==> config.mk <==
export PLATFORM = ihp-sg13g2
export DESIGN_NAME = pipe_ctrl_unit
export DESIGN_NICKNAME = d
export VERILOG_FILES = /design/src/rtl/pipe_ctrl_unit.sv
export SDC_FILE = /design/constraint.sdc
export NUM_CORES = 1
export LEC_CHECK = 0
export ABC_AREA = 1
export BUFFER_PORTS_ARGS = -buffer_cell sg13g2_buf_2
export CORE_UTILIZATION = 35
export CTS_CLUSTER_SIZE = 4
export DETAILED_ROUTE_END_ITERATION = 7
export PLACE_DENSITY = 0.65
export RECOVER_POWER = 50
export SLEW_MARGIN = 30
export SYNTH_ARGS = -nofsm -noshare
export SYNTH_HDL_FRONTEND = slang
export SYNTH_SLANG_ARGS = --single-unit
==> constraint.sdc <==
create_clock -name clk -period 2.2 [get_ports clk]
set_clock_uncertainty 0.15 [all_clocks]
set_input_delay 0.11 -clock clk [delete_from_list [all_inputs] [get_ports clk]]
set_output_delay 0.11 -clock clk [all_outputs]
set_load 0.01 [all_outputs]
==> src/rtl/pipe_ctrl_unit.sv <==
`default_nettype none
// ============================================================================
// pipe_ctrl_unit : stall/flush/forward control with shadow in-flight tracking.
// Optional forwarding enabled by PIPE_CTRL_FORWARD_EN.       Rev 1.0
// ============================================================================
module pipe_ctrl_unit #(
   parameter int  STAGES     = 3,
   parameter int  REG_ADDR_W = 4,
   parameter int  CNT_W      = 16,
   localparam int FWD_W      = $clog2(STAGES + 1)
) (
   input  logic                  clk,
   input  logic                  rst,
   input  logic [REG_ADDR_W-1:0] src1,
   input  logic [REG_ADDR_W-1:0] src2,
   input  logic                  two_src,
   input  logic                  id_wb_en,
   input  logic                  id_mem_r_en,
   input  logic                  id_b,
   input  logic [REG_ADDR_W-1:0] id_dest,
   input  logic                  mem_ready,
   output logic                  hazard,
   output logic                  freeze_if,
   output logic                  flush_if_reg,
   output logic                  flush_id_reg,
   output logic                  branch_taken,
   output logic [FWD_W-1:0]      fwd_sel_a,
   output logic [FWD_W-1:0]      fwd_sel_b,
   output logic [CNT_W-1:0]      stall_cnt,
   output logic [CNT_W-1:0]      flush_cnt
);

   // Entry 1 is the instruction in EXE, entry STAGES the one in WB.
   logic                  r_valid    [1:STAGES];
   logic                  r_wb_en    [1:STAGES];
   logic                  r_mem_r_en [1:STAGES];
   logic                  r_b        [1:STAGES];
   logic [REG_ADDR_W-1:0] r_dest     [1:STAGES];
`ifdef PIPE_CTRL_FORWARD_EN
   logic [REG_ADDR_W-1:0] r_src1;
   logic [REG_ADDR_W-1:0] r_src2;
   logic                  r_two_src;
`endif
   logic [CNT_W-1:0]      r_stall_cnt;
   logic [CNT_W-1:0]      r_flush_cnt;
   logic                  w_hazard;
   logic                  w_branch;
   logic                  w_stall_evt;
   logic                  w_flush_evt;

   function automatic logic f_match(input logic [REG_ADDR_W-1:0] s, input int k);
      return r_valid[k] & r_wb_en[k] & (r_dest[k] == s);
   endfunction

   assign w_branch = r_valid[1] & r_b[1];

   always_comb begin
      w_hazard = 1'b0;
`ifdef PIPE_CTRL_FORWARD_EN
      // Only a load in EXE cannot be forwarded in time.
      w_hazard = r_mem_r_en[1] & (f_match(src1, 1) | (two_src & f_match(src2, 1)));
`else
      // WB is excluded: the register file writes before it is read.
      for (int k = 1; k < STAGES; k++) begin
         if (f_match(src1, k) || (two_src && f_match(src2, k)))
            w_hazard = 1'b1;
      end
`endif
   end

   always_comb begin
      fwd_sel_a = '0;
      fwd_sel_b = '0;
`ifdef PIPE_CTRL_FORWARD_EN
      // Descending scan so the youngest producer wins.
      for (int k = STAGES; k >= 2; k--) begin
         if (f_match(r_src1, k))
            fwd_sel_a = FWD_W'(k);
         if (r_two_src && f_match(r_src2, k))
            fwd_sel_b = FWD_W'(k);
      end
`endif
   end

   assign w_stall_evt  = w_hazard & ~w_branch & mem_ready;
   assign w_flush_evt  = w_branch & mem_ready;

   assign hazard       = w_hazard;
   assign branch_taken = w_branch;
   assign freeze_if    = (w_hazard & ~w_branch) | ~mem_ready;
   assign flush_if_reg = w_flush_evt;
   assign flush_id_reg = w_flush_evt;
   assign stall_cnt    = r_stall_cnt;
   assign flush_cnt    = r_flush_cnt;

   always_ff @(posedge clk) begin
      if (rst) begin
         for (int k = 1; k <= STAGES; k++) begin
            r_valid[k]    <= 1'b0;
            r_wb_en[k]    <= 1'b0;
            r_mem_r_en[k] <= 1'b0;
            r_b[k]        <= 1'b0;
            r_dest[k]     <= '0;
         end
`ifdef PIPE_CTRL_FORWARD_EN
         r_src1    <= '0;
         r_src2    <= '0;
         r_two_src <= 1'b0;
`endif
         r_stall_cnt <= '0;
         r_flush_cnt <= '0;
      end else if (mem_ready) begin
         for (int k = STAGES; k >= 2; k--) begin
            r_valid[k]    <= r_valid[k-1];
            r_wb_en[k]    <= r_wb_en[k-1];
            r_mem_r_en[k] <= r_mem_r_en[k-1];
            r_b[k]        <= r_b[k-1];
            r_dest[k]     <= r_dest[k-1];
         end
         r_valid[1]    <= ~(w_hazard | w_branch);
         r_wb_en[1]    <= id_wb_en;
         r_mem_r_en[1] <= id_mem_r_en;
         r_b[1]        <= id_b;
         r_dest[1]     <= id_dest;
`ifdef PIPE_CTRL_FORWARD_EN
         r_src1    <= src1;
         r_src2    <= src2;
         r_two_src <= two_src;
`endif
         if (w_stall_evt && !(&r_stall_cnt))
            r_stall_cnt <= r_stall_cnt + CNT_W'(1);
         if (w_flush_evt && !(&r_flush_cnt))
            r_flush_cnt <= r_flush_cnt + CNT_W'(1);
      end
   end

endmodule
`default_nettype wire
==> flow_summary.json <==
{
  "outcome": "finished, final reports clean",
  "drt_first_iter_violations": 148,
  "fin_crit_sh": 0.879,
  "post_drt_via_cell_ratio": 5.10,
  "timing.critical_path.from": "flush_cnt[1]",
  "worst_slew_margin_rel": 0.874,
  "max_cap_violations": 0,
  "wl_per_cell_um": 19.9,
  "cp_slowest_stage_delay_ns": 0.22,
  "crit_buf_inv": 1,
  "root_buffer": "sg13g2_buf_4",
  "max_fanout_violation_count": 0,
  "area_delta_synth_final_pct": 21.5,
  "required_ns": 2.15,
  "fin_crit_ns": 1.93,
  "worst-path-max-fanout": 8,
  "layout_commonest_cell": "sg13g2_nand2_1",
  "worst_slack_ns": 0.266,
  "first_pass_grt_wire_length_um": 14000,
  "n_tap_cell": 0,
  "cts_max_level": 3,
  "hold_viol": 0,
  "die_h_um": 149,
  "route.vias.total": 2202,
  "cell_repeated_most_along_the_worst_path": "sg13g2_nor3_2",
  "ordered_cell_list_for_the_critical_path": "nand2_2 -> nor3_2 -> nand4_1 -> nor3_2 -> nand3_1 -> nor3_2 -> nand3_1 -> buf_1 -> nand2_1 -> nand2_1 -> a21oi_1",
  "global_route.overflow_total": 0,
  "cts_tree": "done",
  "dieArea_mm2": 0.0222,
  "chipWidth_um": 149,
  "max_clock_freq_ghz": 0.517,
  "clk_pin_slew_worst_paths_ns": 0.05,
  "clkSinkCount": 45,
  "synth.distinct_cells": 28,
  "critical_path_arrival_ns": 1.89,
  "hold_path_class": "in -> reg",
  "pin_count_of_the_biggest_net_entering_global_routing": 9,
  "rows": 29,
  "core_area_mm2": 0.0124,
  "synth.avg_cell_area_um2": 14.5,
  "syn-instance-count": 313,
  "setup_repair_after_global_routing_missed_its_margin": "false",
  "initial_utilization": 0.366,
  "post_place_setup_slack_ns": 0.265,
  "filler_cell_count": 799,
  "timing.critical_path.from_type": "register",
  "ys_warn_count": 1,
  "ff_latch_area_mm2": 0.00220,
  "leakagePower_uw": 0.443,
  "first_global_vias": 2284,
  "layout.nets": 450,
  "worst_hold_path_startpoint": "mem_ready",
  "initial_antenna_violation_count": 0,
  "report.final.slew_viol_count": 0,
  "dp.final_hpwl_um": 6840,
  "worst_path_max_delay_cell": "sg13g2_dfrbpq_1",
  "postSynthRegisterBits": 45,
  "worst_pin_slew_ns": 0.316,
  "rd_place_congestion": 0.476,
  "drive_above_1_share": 0.0764,
  "clock_path_buffers": 2,
  "vdd.ir_drop.worst_mv": 2.29,
  "grt_util_all_layers": 0.0553,
  "detail_route.drc_violations": 0,
  "ys_seq_area_frac": 0.485,
  "synthesis.area_mm2": 0.00454,
  "finalSetupViolations": 0,
  "critical_setup_path_class": "reg -> reg",
  "num_antenna_cells": 0,
  "totalPowerFinal_uw": 1540,
  "multi_input_comb_area_mm2": 0.00200,
  "power_per_cell_area_mw_per_mm2": 279,
  "ant_nets": 0,
  "pin_count": 60,
  "most-common-layout-cells": "sg13g2_nand2_1 (65), sg13g2_buf_1 (47), sg13g2_dfrbpq_1 (45), sg13g2_tiehi (45), sg13g2_inv_1 (39)",
  "io_buffer_count": 54,
  "cts_buffers": 9,
  "drt_first_pass_iters": 4,
  "post-cts-setup-buffer-count": 0,
  "critical_path.reg2reg.startpoint": "flush_cnt[1]",
  "worstSetupEndpointType": "register",
  "setup_tns_ns": 0,
  "worstSkewPairLatency_ns": 0.23,
  "drt_wl_total_um": 8600,
  "critical_path.top_delay_family": "simple AND/OR/NAND/NOR gates"
}
[registers in the layout, summed over array words and instances (netlist names)]
register	flops
r_valid	2
r_dest	8
r_wb_en	2
flush_cnt	16
r_b	1
stall_cnt	16
[synth_stat cells]
library cell | number | area (um2)
sg13g2_o21ai_1 | 22 | 200
sg13g2_nor4_1 | 1 | 10.9
sg13g2_buf_1 | 7 | 50.8
sg13g2_and2_1 | 3 | 27.2
sg13g2_nand4_1 | 7 | 76.2
sg13g2_xor2_1 | 3 | 43.5
sg13g2_nor2_1 | 30 | 218
sg13g2_nand2b_1 | 2 | 18.1
sg13g2_nor3_2 | 3 | 49.0
sg13g2_nor2b_1 | 3 | 27.2
sg13g2_buf_2 | 2 | 18.1
sg13g2_buf_8 | 2 | 47.2
sg13g2_nand3b_1 | 1 | 12.7
sg13g2_dfrbpq_1 | 45 | 2200
sg13g2_a22oi_1 | 3 | 32.5
sg13g2_a21oi_2 | 1 | 14.5
sg13g2_inv_1 | 36 | 196
sg13g2_nor3_1 | 6 | 54.4
sg13g2_or2_1 | 1 | 9.07
sg13g2_tiehi | 1 | 7.26
sg13g2_and3_1 | 2 | 25.4
sg13g2_nand3_1 | 14 | 127
sg13g2_xnor2_1 | 21 | 305
sg13g2_tielo | 1 | 7.26
sg13g2_nand2_1 | 65 | 472
sg13g2_a21oi_1 | 28 | 254
sg13g2_buf_4 | 1 | 14.5
sg13g2_nand2_2 | 2 | 21.8
[metal layers]
layer	wire, um	up-vias	track usage	share of wire
Metal5	0	-	0	0
Metal4	143	0	0	0.017
Metal3	3660	35	0.0856	0.43
Metal2	4790	942	0.142	0.56
Metal1	-	1225	-	-
[stage by stage]
step | utilization | cells | instance area (um2) | hold slack [ns]
final | 0.444 | 432 | 5520 | 0.0475
after global routing | 0.444 | 432 | 5520 | 0.0462
after CTS | 0.450 | 432 | 5580 | 0.0438
after detailed placement | 0.429 | 413 | 5320 | 0.132
after global placement | 0.429 | 413 | 5320 | 0.127
after floorplan | - | 360 | 4880 | 0.0594
[cell type report]
type / instances / area share
Clock buffer: 9 / 0.0237
Clock inverter: 3 / 0.00296
Inverter: 36 / 0.0355
Multi-Input combinational cell: 218 / 0.362
Sequential cell: 45 / 0.399
Tie cell: 49 / 0.0644
Timing Repair Buffer: 72 / 0.112
[power breakdown]
part,switching [uW],internal (uW),total (uW)
logic,47.3,31.7,79.0
clock network,184,155,339
registers,5.87,1120,1120
total,237,1300,1540
[repair_timing]
action / CTS / global route
setup endpoints to repair: 0 / 0
hold endpoints to repair: 11 / 0
hold buffers: 7 / 0
resized for setup: 0 / 0
[tightest hold or removal path, delay by kind of cell]
| kind | cells | cell delay [ns] |
|---|---|---|
| buf+inv | 1 | 0.09 |
| simple gates | 3 | 0.16 |
[kinds of logic after synthesis]
kind of cell,share of synthesized area
and+or+nand+nor,0.253
AOI/OAI and AO/OA,0.110
buffers and inverters,0.0719
DFF,0.485
xor gates and xnor gates,0.0767
other,0.00319
[path summary, 6_finish.rpt]
path / depth (start not counted) / to / slack [ns]
worst max-delay path: 11 / flush_cnt[5] / 0.27
worst min-delay path: 4 / stall_cnt[13] / 0.05
worst max register to register: 11 / flush_cnt[5] / 0.27
worst min register to register: 2 / r_valid[2] / 0.15
Note: power is estimated with default switching activity, not from simulation.
